**src/rtl/spmmio_rgb_led_ctrl.sv**
```systemverilog
// spmmio_rgb_led_ctrl: SPMMIO-mapped RGB LED controller.
// Activity flags are pulse-stretched, masked per LED and combined with a
// shared blink phase to choose each LED colour. LEDs with no active flag
// show the red/green status colour or black.
module spmmio_rgb_led_ctrl #(
    parameter int          NUM_LEDS     = 4,
    parameter int          NUM_FLAGS    = 4,
    parameter int          HOLD_BITS    = 20,
    parameter int unsigned HOLD_DEFAULT = 0,
    parameter logic [7:0]  STATUS_MASK  = 8'h03
) (
    input  logic                   clk,
    input  logic                   reset,
    input  logic [0:4]             adr,
    input  logic                   cs,
    input  logic [0:3]             sel,
    input  logic                   we,
    input  logic [0:31]            d,
    output logic [0:31]            q,
    input  logic [0:NUM_FLAGS-1]   flags,
    output logic [0:24*NUM_LEDS-1] led_rgb,
    output logic                   led_red,
    output logic                   led_green
);
    localparam logic [3:0] LED_CNT = 4'(NUM_LEDS);

    // Bus fields seen with LSB-0 numbering: d[31] is bit 0, lane 3 is bits 7:0.
    logic [4:0]  a;
    logic [31:0] dn;
    logic [31:0] bm;
    logic [31:0] qn;
    assign a  = adr;
    assign dn = d;
    assign bm = {{8{sel[0]}}, {8{sel[1]}}, {8{sel[2]}}, {8{sel[3]}}};
    assign q  = qn;

    logic wr, led_ok;
    logic wr_ctrl, wr_hold, wr_blink, wr_led, wr_mask;
    assign wr       = cs & we;
    assign led_ok   = ({1'b0, a[2:0]} < LED_CNT);
    assign wr_ctrl  = wr && (a == 5'h00);
    assign wr_hold  = wr && (a == 5'h01);
    assign wr_blink = wr && (a == 5'h02) && (sel[2] | sel[3]);
    assign wr_led   = wr && (a[4:3] == 2'b10) && led_ok;
    assign wr_mask  = wr && (a[4:3] == 2'b11) && led_ok;

    logic [1:0]           mode     [NUM_LEDS];
    logic [23:0]          value    [NUM_LEDS];
    logic [NUM_FLAGS-1:0] mask     [NUM_LEDS];
    logic [23:0]          led_next [NUM_LEDS];
    logic [HOLD_BITS-1:0] hold;
    logic [15:0]          blink;
    logic [15:0]          pcnt;
    logic                 phase;
    logic [NUM_FLAGS-1:0] flag_q;
    logic [NUM_FLAGS-1:0] stretched;
    logic [HOLD_BITS-1:0] cnt      [NUM_FLAGS];
    logic [23:0]          status;

    // Colour selection for one LED from its mode and current activity.
    function automatic logic [23:0] led_colour(input logic [1:0] m, input logic [23:0] v,
                                               input logic act, input logic ph,
                                               input logic [23:0] dflt);
        logic [23:0] c;
        case (m)
            2'b00:   c = act ? v : dflt;
            2'b01:   c = v;
            2'b10:   c = act ? (ph ? v : 24'h0) : dflt;
            default: c = dflt;
        endcase
        return c;
    endfunction

    // Software-visible configuration registers with per-lane write enables
    always_ff @(posedge clk) begin
        if (reset) begin
            led_red   <= 1'b0;
            led_green <= 1'b0;
            hold      <= HOLD_BITS'(HOLD_DEFAULT);
            blink     <= '0;
            for (int n = 0; n < NUM_LEDS; n++) begin
                mode[n]  <= '0;
                value[n] <= '0;
                mask[n]  <= '0;
            end
        end else begin
            if (wr_ctrl && sel[3]) begin
                led_red   <= dn[1];
                led_green <= dn[0];
            end
            if (wr_hold)
                hold <= HOLD_BITS'((32'(hold) & ~bm) | (dn & bm));
            if (wr_blink)
                blink <= 16'((32'(blink) & ~bm) | (dn & bm));
            for (int n = 0; n < NUM_LEDS; n++) begin
                if (wr_led && (a[2:0] == 3'(n))) begin
                    if (sel[0]) mode[n]         <= dn[31:30];
                    if (sel[1]) value[n][23:16] <= dn[23:16];
                    if (sel[2]) value[n][15:8]  <= dn[15:8];
                    if (sel[3]) value[n][7:0]   <= dn[7:0];
                end
                if (wr_mask && (a[2:0] == 3'(n)) && sel[3])
                    mask[n] <= dn[NUM_FLAGS-1:0];
            end
        end
    end

    // Shared blink prescaler; a BLINK write restarts the count but keeps the phase
    always_ff @(posedge clk) begin
        if (reset) begin
            pcnt  <= '0;
            phase <= 1'b1;
        end else if (wr_blink) begin
            pcnt <= '0;
        end else if (blink == 16'd0) begin
            pcnt  <= '0;
            phase <= 1'b1;
        end else if (pcnt >= blink - 16'd1) begin
            pcnt  <= '0;
            phase <= ~phase;
        end else begin
            pcnt <= pcnt + 16'd1;
        end
    end

    // Flag capture and pulse stretching; HOLD is sampled only when a count loads
    always_ff @(posedge clk) begin
        if (reset) begin
            flag_q <= '0;
            for (int j = 0; j < NUM_FLAGS; j++)
                cnt[j] <= '0;
        end else begin
            for (int j = 0; j < NUM_FLAGS; j++) begin
                flag_q[j] <= flags[j];
                if (flag_q[j])
                    cnt[j] <= hold;
                else if (cnt[j] != '0)
                    cnt[j] <= cnt[j] - HOLD_BITS'(1);
            end
        end
    end

    // Stretched flag view and next LED colours
    always_comb begin
        status = {{8{led_red}}, {8{led_green}}, 8'h00};
        for (int j = 0; j < NUM_FLAGS; j++)
            stretched[j] = flag_q[j] | (cnt[j] != '0);
        for (int n = 0; n < NUM_LEDS; n++)
            led_next[n] = led_colour(mode[n], value[n], |(mask[n] & stretched), phase,
                                     STATUS_MASK[n] ? status : 24'h0);
    end

    // LED outputs are registered one cycle behind the state they reflect
    always_ff @(posedge clk) begin
        if (reset)
            led_rgb <= '0;
        else
            for (int n = 0; n < NUM_LEDS; n++)
                led_rgb[24*n +: 24] <= led_next[n];
    end

    // Combinational read-back mux; unmapped addresses read zero
    always_comb begin
        qn = '0;
        if (a == 5'h00) begin
            for (int j = 0; j < NUM_FLAGS; j++)
                qn[31-j] = stretched[j];
            qn[23] = phase;
            qn[1]  = led_red;
            qn[0]  = led_green;
        end else if (a == 5'h01) begin
            qn = 32'(hold);
        end else if (a == 5'h02) begin
            qn[15:0] = blink;
        end else if (a[4:3] == 2'b10) begin
            for (int n = 0; n < NUM_LEDS; n++)
                if (a[2:0] == 3'(n)) begin
                    qn[31:30] = mode[n];
                    qn[23:0]  = value[n];
                end
        end else if (a[4:3] == 2'b11) begin
            for (int n = 0; n < NUM_LEDS; n++)
                if (a[2:0] == 3'(n))
                    qn[NUM_FLAGS-1:0] = mask[n];
        end
    end
endmodule
```
**config.mk**
```make
export PLATFORM = asap7
export DESIGN_NAME = spmmio_rgb_led_ctrl
export DESIGN_NICKNAME = d
export VERILOG_FILES = /design/src/rtl/spmmio_rgb_led_ctrl.sv
export SDC_FILE = /design/constraint.sdc
export NUM_CORES = 1
export LEC_CHECK = 0
export ABC_AREA = 1
export BUFFER_PORTS_ARGS = -buffer_cell BUFx2_ASAP7_75t_R
export CORE_UTILIZATION = 49
export CORNER = WC
export CTS_BUF_LIST = BUFx8_ASAP7_75t_R
export CTS_CLUSTER_DIAMETER = 20
export DETAILED_ROUTE_END_ITERATION = 10
export MAX_ROUTING_LAYER = M5
export PLACE_DENSITY_LB_ADDON = 0.12
export SLEW_MARGIN = 0
export SYNTH_ARGS = -nofsm -noshare
export SYNTH_HDL_FRONTEND = slang
export SYNTH_SLANG_ARGS = --single-unit
```
**constraint.sdc**
```tcl
# times in ps, capacitances in fF
create_clock -name clk -period 610 [get_ports clk]
set_input_delay 61 -clock clk [delete_from_list [all_inputs] [get_ports clk]]
set_output_delay 61 -clock clk [all_outputs]
set_load 2 [all_outputs]
```
==> results of run 1 <==
area by class of cell:
cell class | instances | area share
multi-input cells | 1128 | 0.447
flip-flops and latches | 355 | 0.364
repair buffers | 292 | 0.0787
inverters | 342 | 0.0533
clock buffers | 54 | 0.0332
well taps | 172 | 0.0177
clock inverters | 23 | 0.00539
tie cells | 4 | 0.000616
cell usage after synthesis (7+ instances only):
| master | number | area share |
|---|---|---|
| OAI21x1 | 58 | 0.025 |
| OA211x2 | 57 | 0.025 |
| AO221x1 | 20 | 0.011 |
| XOR2x2 | 30 | 0.018 |
| NAND2x2 | 13 | 0.0071 |
| DFFHQNx1 | 355 | 0.39 |
| NOR2x1 | 82 | 0.027 |
| OA21x2 | 138 | 0.053 |
| NAND3x1 | 15 | 0.0090 |
| NAND2x1 | 135 | 0.044 |
| XNOR2x2 | 29 | 0.017 |
| AO21x1 | 49 | 0.016 |
| BUFx2 | 288 | 0.079 |
| AOI21x1 | 67 | 0.029 |
| AND2x2 | 69 | 0.023 |
| NOR2x2 | 13 | 0.0071 |
| AND2x4 | 14 | 0.0076 |
| AND4x1 | 13 | 0.0050 |
| OR3x1 | 23 | 0.0075 |
| NOR3x1 | 52 | 0.031 |
| INVx1 | 339 | 0.056 |
| BUFx3 | 7 | 0.0023 |
| AO32x1 | 195 | 0.085 |
| AND3x1 | 29 | 0.0095 |
timing repair:
item	in CTS	in global routing
setup buffers	1	19
pin swaps	0	16
setup endpoints to repair	2	26
hold endpoints to repair	109	1
hold buffers	33	1
gates resized for setup	2	5
worst max-delay path, delay by kind of cell (launching register included):
kind	cells	cell delay, ps
AND/OR/NAND/NOR	7	214
flip-flops	1	88
buffers and inverters	1	39
AO/OA/AOI/OAI	1	60
report_power, final:
part           leakage, uW  internal [uW]  switching [uW]  total [uW]
clock                0.195            241             199         440
sequential           0.910            579            17.9         597
combinational         2.62            118             115         236
metrics by stage:
stage / instances / power (uW) / worst slack (ps) / area (um^2)
floorplan: 2126 / 829 / -67.4 / 267
global placement: 2240 / 841 / 20.5 / 269
detailed placement: 2240 / 844 / 11.6 / 269
CTS: 2351 / 1270 / -1.14 / 282
global route: 2370 / 1310 / -1.82 / 284
finish: 2370 / 1270 / 18.0 / 284
cells by family after synthesis:
kind of cell / count (synthesis) / share of synthesized area
adder cells (fa/ha/maj): 1 / 0.000764
other: 1 / 0.000164
XOR/XNOR: 60 / 0.0361
buffers and inverters: 639 / 0.139
AND/OR/NAND/NOR: 469 / 0.184
AO/OA/AOI/OAI: 598 / 0.252
flip-flops: 355 / 0.387
sequential cells by signal, indices dropped and copies added (netlist names):
register,flops
led_rgb,96
cnt,80
led_red,1
flag_q,4
pcnt,16
blink,16
led_green,1
phase,1
mask,16
value,96
hold,20
mode,8
metal layers:
layer / share of wire / global-route usage
M2: 0.41 / 0.291
M3: 0.46 / 0.229
M4: 0.11 / 0.0364
M5: 0.025 / 0.0200
M6: 0 / -
M7: 0 / -
worst max path at each step:
| stage | depth (start not counted) | from | to | slack [ps] |
|---|---|---|---|---|
| final | 9 | cnt[1][0] | q[1] | 18 |
| after global routing | 16 | blink[0] | pcnt[2] | -2 |
| after CTS | 9 | cnt[1][1] | q[1] | -1 |
| after detailed placement | 12 | cnt[1][0] | led_rgb[18] | 12 |
| after global placement | 12 | cnt[1][0] | led_rgb[23] | 21 |
| after floorplan | 13 | blink[1] | pcnt[10] | -67 |
==> metrics.txt, run 1 <==
CP startpoint kind register; Wirelength per Cell ~2.7 um; number of maximum-capacitance violations 0; CTS tree done; worst hold endpoint value[0][20]; share of synthesized area occupied by flip-flops and latches 0.387; Routed Wire Length 6410 um; Worst Hold Launch d[11]; post-layout net count 2217; count of cells along the worst register-to-register path 16; count of standard-cell rows 86; outcome complete, no violations; die area 643 um^2; DP Wirelength approximately 4700 um; final critical-path required period 592 ps; largest vdd supply drop ~0.0017 V; Setup Skew 11.2 ps; async set-reset flop share out of synthesis 0; Synth cell types 42; data required time of the worst path approximately 550 ps; most used cells in the layout excluding fill and tap cells 355 x DFFHQNx1, 347 x INVx1, 272 x BUFx2, 195 x AO32x1, 138 x OA21x2; first-pass GRT wire length 9450 um; Finished Core Util 0.526; via total after detailed routing 18478; Avg Cell Area, Syn between 0.1 and 0.15 um^2; tightest slew margin relative to the limit 0.0575; aggregate global routing overflow 0; final max-slew violation count 0; number of global-route vias before repair around 17000; Worst Setup Path Type register to output port; H-Tree Depth 2; YS warnings 1; proportion of layout cells with a drive suffix above 1 0.338; number of buffers created by CTS 44; flop and latch count out of synthesis 355; smallest hold slack 9.48 ps; vertical die dimension 25.4 um; residual DRC count 0; Hold Path Depth 3; peak clock frequency supported by timing 1.69 GHz; initial standard-cell utilization of the core 0.494; cell at the root of the clock tree BUFx8; area used by multi-input combinational logic 127 um^2; M3 routed wirelength 2960 um; Setup crit end kind output port; most frequent cell on the critical path NAND2x2; number of setup violations in the final report 0; reg-to-reg setup timing slack 18 ps; IO buf count 168; post-DR vias/cell 7.80; Detailed Route Iter0 Violations 450; period utilization 0.970; final weighted congestion in routability-driven placement a little under 0.7; sink count of the clock tree 355; FF/Latch Area 104 um^2; setup tns final 0 ps; Cell Chain, Critical Path AND2x4 > NAND2x2 > NOR2x2 > NAND2x2 > NOR2x2 > AND3x4 > NAND2x2 > AO32x1 > BUFx2; Hold Fails Final Rpt 0; core area 540 um^2; GR Util All Layers 0.154; M4 wire length 677 um; power density of the placed cells 4480 nW/um^2; destination of the worst register-to-register timing path pcnt[2]; detailed-routing wirelength on M2 about 2600 um; number of optimization iterations in the first detailed-route pass 5; worst-margin pin slew around 300 ps; combined area of all synthesized cells 267 um^2; most common library cell in the layout ignoring fill and taps DFFHQNx1; chip width 25.4 um; Crit Reg-Reg Startpoint blink[2]; Arrival @ worst endpoint 531 ps; instance count of the mapped netlist 2123; class of the tightest hold or removal check primary input to register; number of diodes added for antenna fixing 0; Area Growth Syn to Fin 6.36%; clock transition at the registers of the reported paths 23 ps; antenna-violating nets left 0; Clock Latency Late Sink 128 ps; Max FO, Critical Path 5; highest-delay cell along the critical path DFFHQNx1; leak pwr 3.72 uW; clock buffer depth 3; number of filler cells placed in the layout 2868; delay of the slowest cell on the worst path 88 ps; pin count of the biggest net entering global routing 34; count of pins on the block boundary 179; predominant post-synthesis flop cell DFFHQNx1
Power figures use the tool's default switching activity.
==> run 2, diff against run 1 <==
clock period = 580 ps   (was 610 ps; I/O delays follow)
==> run 2 against run 1 <==
Compared with the run above:
- global-route usage decreased by 0.13 points
- clock-buffer cell count increased by 1
- largest cell class unchanged
- utilization up 0.76 points
- register-to-register slack got worse by 9 ps
- critical path depth grew 5
- largest power group unchanged
- via count up 0.87%
- critical endpoint is now pcnt[8]
- die area unchanged
- critical path type is now register to register
- sequential power increased by 5.2%
- wire length grew 0.14%
- total power increased by 5.8%
- clock power grew 5.9%
==> metrics.txt, run 2 (synthesized netlist as in run 1, its figures left out) <==
outcome complete, no violations; Cell Chain, Critical Path NAND2x2 > NOR2x2 > NAND2x2 > NOR2x2 > NAND3x1 > INVx2 > FAx1 > BUFx3 > NOR3x2 > AOI21x1 > OAI21x1 > NOR2x2 > BUFx6f > AND2x4; Wirelength per Cell approximately 2.7 um; GR Util All Layers 0.152; area post-placement 271 um^2; tightest slew margin relative to the limit 0.0338; die area 643 um^2; Crit Reg-Reg Startpoint blink[0]; clock transition at the registers of the reported paths between 20 and 25 ps; number of buffers created by CTS 44; H-Tree Depth 2; aggregate global routing overflow 0; number of filler cells placed in the layout approximately 2800; pin count of the biggest net entering global routing 34; final max-slew violation count 0; Worst Setup Path Type register to register; sink count of the clock tree 355; setup slack after layout 9.80 ps; first-pass GRT wire length 9410 um; via total after detailed routing 18639; core area 540 um^2; highest-delay cell along the critical path DFFHQNx1; total buffers and inverters traversed by the critical path 3; post-DR vias/cell approximately 7.7; smallest hold slack 7.11 ps; chip width roughly 25 um; CTS tree done; Routed Wire Length 6420 um; summed area of non-filler cells in the final layout 288 um^2; top layer used by detailed routing M5; power density of the placed cells 4680 nW/um^2; setup tns final 0 ps; largest vdd supply drop about 0.0017 V; Setup Skew around 10 ps; Placed Instances 2265; Worst Hold Launch d[9]; Setup crit end kind register; delay of the slowest cell on the worst path between 90 and 100 ps; critical path launch point blink[0]; number of optimization iterations in the first detailed-route pass 5; most common library cell in the layout ignoring fill and taps DFFHQNx1; period utilization 0.983; IO buf count roughly 170; M3 routed wirelength 3000 um; Placement Setup Slack -5.61 ps; Clock Latency Late Sink 127 ps; largest registers led_rgb x96, value x96, cnt x80; post-layout net count 2259; leak pwr ~3.8 uW; M4 wire length 707 um; number of setup violations in the final report 0; class of the tightest hold or removal check primary input to register; peak clock frequency supported by timing 1.75 GHz; Hold Fails Final Rpt 0; Max FO, Critical Path 8; category of cells accounting for the largest share of critical-path delay simple AND/OR/NAND/NOR gates; residual DRC count 0; Area Growth Syn to Fin 7.90%; most used cells in the layout excluding fill and tap cells 354 x DFFHQNx1, 352 x INVx1, 297 x BUFx2, 195 x AO32x1, 138 x OA21x2; initial standard-cell utilization of the core 0.494; worst-margin pin slew 309 ps; cell at the root of the clock tree BUFx8; clock buffer depth 3; final weighted congestion in routability-driven placement 0.670; data required time of the worst path 683 ps; Detailed Route Iter0 Violations 503; Arrival @ worst endpoint 673 ps; DP Wirelength 4750 um; number of diodes added for antenna fixing 0; CP startpoint kind register; antenna-violating nets left 0; number of global-route vias before repair ~17000; count of pins on the block boundary 179; most frequent cell on the critical path NOR2x2; final critical-path required period 570 ps; count of standard-cell rows 86; unrepaired setup endpoints after global routing true; post-layout instance count excluding filler cells 2415; proportion of layout cells with a drive suffix above 1 0.352; number of maximum-capacitance violations 0; detailed-routing wirelength on M2 2560 um; vertical die dimension 25.4 um
run 2: cell types whose count changed in the layout (fill, tap and decap cells not counted), sizes merged:
cell     before  now
BUF         346  389
INV         364  367
CKINVDC       1    0
run 2: path summary, 6_finish.rpt:
kind | end | slack [ps] | depth (start not counted)
worst max-delay path | pcnt[8] | 10 | 14
worst min register to register | led_rgb[19] | 76 | 1
worst min-delay path | value[2][22] | 7 | 3
worst max register to register | pcnt[8] | 10 | 14
run 2: metal layers:
layer  up-vias  GRT usage
M1        7175          -
M2       10059      0.282
M3        1225      0.230
M4         180     0.0393
M5           0     0.0198
M6           0          -
M7           -          -
run 2: cell type report:
| class | instances | area (um^2) | area share |
|---|---|---|---|
| Timing Repair Buffer | 334 | 25.9 | 0.0898 |
| Inverter | 342 | 15.1 | 0.0525 |
| Sequential cell | 355 | 104 | 0.359 |
| Tie cell | 4 | 0.175 | 0.000607 |
| Multi-Input combinational cell | 1128 | 128 | 0.442 |
| Tap cell | 172 | 5.02 | 0.0174 |
| Clock buffer | 55 | 9.62 | 0.0334 |
| Clock inverter | 25 | 1.37 | 0.00475 |
run 2: repair_timing:
action	in CTS	in global routing
setup buffers	7	28
gates resized for setup	9	16
endpoints found under the setup margin	20	52
pin swaps	7	42
hold endpoints to repair	113	6
cloned	0	1
hold buffers	33	3
run 2: where the power goes:
| group | switching, uW | leakage, uW | total, uW | internal [uW] |
|---|---|---|---|---|
| clock | 208 | 0.197 | 466 | 258 |
| combinational | 123 | 2.72 | 253 | 128 |
| sequential | 18.9 | 0.911 | 628 | 608 |
| total | 350 | 3.83 | 1350 | 994 |
run 2: worst reg2reg max path, stage delays in order (launching register included):
cell,delay (ps)
DFFHQNx1,96
NAND2x2,33
NOR2x2,27
NAND2x2,24
NOR2x2,22
NAND3x1,31
INVx2,22
FAx1,57
BUFx3,45
NOR3x2,27
AOI21x1,29
OAI21x1,31
NOR2x2,31
BUFx6f,40
AND2x4,30
run 2: stage by stage:
step | util | total power [uW]
final | 0.533 | 1350
after global routing | 0.533 | 1380
after CTS | 0.528 | 1350
after detailed placement | 0.501 | 890
after global placement | 0.501 | 887
after floorplan | - | 872
==> run 3, diff against run 2 <==
BUFFER_PORTS_ARGS = unset   (was -buffer_cell BUFx2_ASAP7_75t_R)
DONT_BUFFER_PORTS = 1   (was unset)
GPL_ROUTABILITY_DRIVEN = 0   (was unset)
==> run 3 against run 2 <==
Compared with the run above:
- register-to-register slack gained 2 ps
- first-iteration DRC count shrank 3.0%
- sequential power is essentially flat
- sequential cell count is the same
- final cell count shrank 4.3%
- worst setup slack gained 2.1 ps
- clock-buffer cell count shrank 3
- sequential share of layout area grew 1.0 points
==> metrics.txt, run 3 (synthesized netlist as in run 1, its figures left out) <==
count of pins on the block boundary 179; largest registers led_rgb x96, value x96, cnt x80; Placement Setup Slack about 2.7 ps; Setup Skew 10.1 ps; CP startpoint kind register; residual DRC count 0; worst hold endpoint value[3][21]; period utilization 0.979; Max FO, Critical Path 16; initial standard-cell utilization of the core 0.494; DP Wirelength 4680 um; count of standard-cell rows 86; pin count of the biggest net entering global routing 67; via total after detailed routing 18425; Hold Fails Final Rpt 0; clock buffer depth 3; worst-margin pin slew 252 ps; number of global-route vias before repair 16202; smallest hold slack 8.89 ps; final critical-path required period 568 ps; destination of the worst register-to-register timing path pcnt[0]; Arrival @ worst endpoint between 600 and 700 ps; detailed-routing wirelength on M2 around 2500 um; peak clock frequency supported by timing 1.76 GHz; number of maximum-capacitance violations 0; die area 643 um^2; Worst Hold Launch d[10]; aggregate global routing overflow 0; sink count of the clock tree 355; most used cells in the layout excluding fill and tap cells 355 x DFFHQNx1, 350 x INVx1, 199 x BUFx2, 195 x AO32x1, 138 x OA21x2; M4 wire length 815 um; setup slack after layout between 10 and 15 ps; antenna-violating nets left 0; class of the tightest hold or removal check primary input to register; core area 540 um^2; post-layout net count 2156; number of diodes added for antenna fixing 0; H-Tree Depth 2; number of optimization iterations in the first detailed-route pass 4; setup tns final 0 ps; Area Growth Syn to Fin 4.83%; cell at the root of the clock tree BUFx8; Worst Setup Path Type register to register; outcome complete, no violations; Crit Reg-Reg Startpoint blink[0]; first-pass GRT wire length 9430 um; Detailed Route Iter0 Violations 488; Finished Core Util 0.518; largest vdd supply drop 0.00182 V; unrepaired setup endpoints after global routing true; GR Util All Layers 0.154; Routed Wire Length around 6500 um; Setup crit end kind register; leak pwr around 3.6 uW; Clock Latency Late Sink 125 ps; chip width 25.4 um; vertical die dimension 25.4 um; most common library cell in the layout ignoring fill and taps DFFHQNx1; tightest slew margin relative to the limit 0.213; Wirelength per Cell 2.81 um; post-DR vias/cell 7.97; critical path launch point blink[0]; number of buffers created by CTS 45; final max-slew violation count 0; power density of the placed cells 4760 nW/um^2; data required time of the worst path 685 ps; number of setup violations in the final report 0; clock transition at the registers of the reported paths approximately 24 ps; IO buf count 0; CTS tree done; Total Power 1330 uW; M3 routed wirelength 2930 um; Hold Path Depth 3; count of cells along the worst register-to-register path 15; proportion of layout cells with a drive suffix above 1 0.321; reg-to-reg setup timing slack 12 ps
-- run 3: how the worst max path moves through the flow --
stage / end / slack [ps] / cells past startpoint
2_1_floorplan: pcnt[10] / -97 / 13
3_3_place_gp: pcnt[1] / 8 / 16
3_5_place_dp: pcnt[1] / 3 / 16
4_1_cts: led_rgb[35] / 0.5 / 13
5_1_grt: pcnt[0] / -12 / 15
6_report: pcnt[0] / 12 / 15
-- run 3: area by class of cell --
cell class / instances / area (um^2)
Clock buffer: 52 / 9.10
Clock inverter: 28 / 1.53
Multi-Input combinational cell: 1128 / 127
Inverter: 342 / 15.1
Fill cell: 2810 / 260
Sequential cell: 355 / 104
Tie cell: 4 / 0.175
Timing Repair Buffer: 230 / 18.3
Tap cell: 172 / 5.02
-- run 3: repair_timing --
action                                 in CTS  in global routing
setup buffers                               3                 34
setup endpoints to repair                   7                 42
hold buffers                               98                  1
gates cloned                                0                  0
endpoints found under the hold margin     191                  1
pin swaps                                   0                 22
-- run 3: critical path, cell delays in order (launching register included) --
cell	delay, ps
DFFHQNx1	92
NAND2x2	36
NOR2x2	27
BUFx6f	36
NAND2x2	39
BUFx3	38
OAI21x1	15
AOI21x1	25
NOR2x1	29
NAND2x1	31
NOR2x1	27
AOI21x1	25
OAI21x1	26
NOR2x2	24
BUFx12f	33
AND2x2	32
-- run 3: metal layers --
layer,vias up,part of all wire,track usage
M7,-,0,-
M6,0,0,-
M5,0,0.032,0.0238
M4,202,0.13,0.0510
M3,1281,0.45,0.224
M2,9974,0.39,0.282
M1,6968,-,-
-- run 3: stage by stage --
step           cell area [um^2]  std cells
2_1_floorplan               267       2126
3_3_place_gp                258       2095
3_5_place_dp                258       2095
4_1_cts                     276       2276
5_1_grt                     280       2311
6_report                    280       2311
-- run 3: power by group --
| part | switching, uW | leakage, uW | total [uW] | internal, uW |
|---|---|---|---|---|
| Clock | 210 | 0.189 | 455 | 246 |
| Sequential | 18.7 | 0.910 | 628 | 608 |
| Combinational | 122 | 2.50 | 250 | 125 |
| Total | 350 | 3.60 | 1330 | 980 |
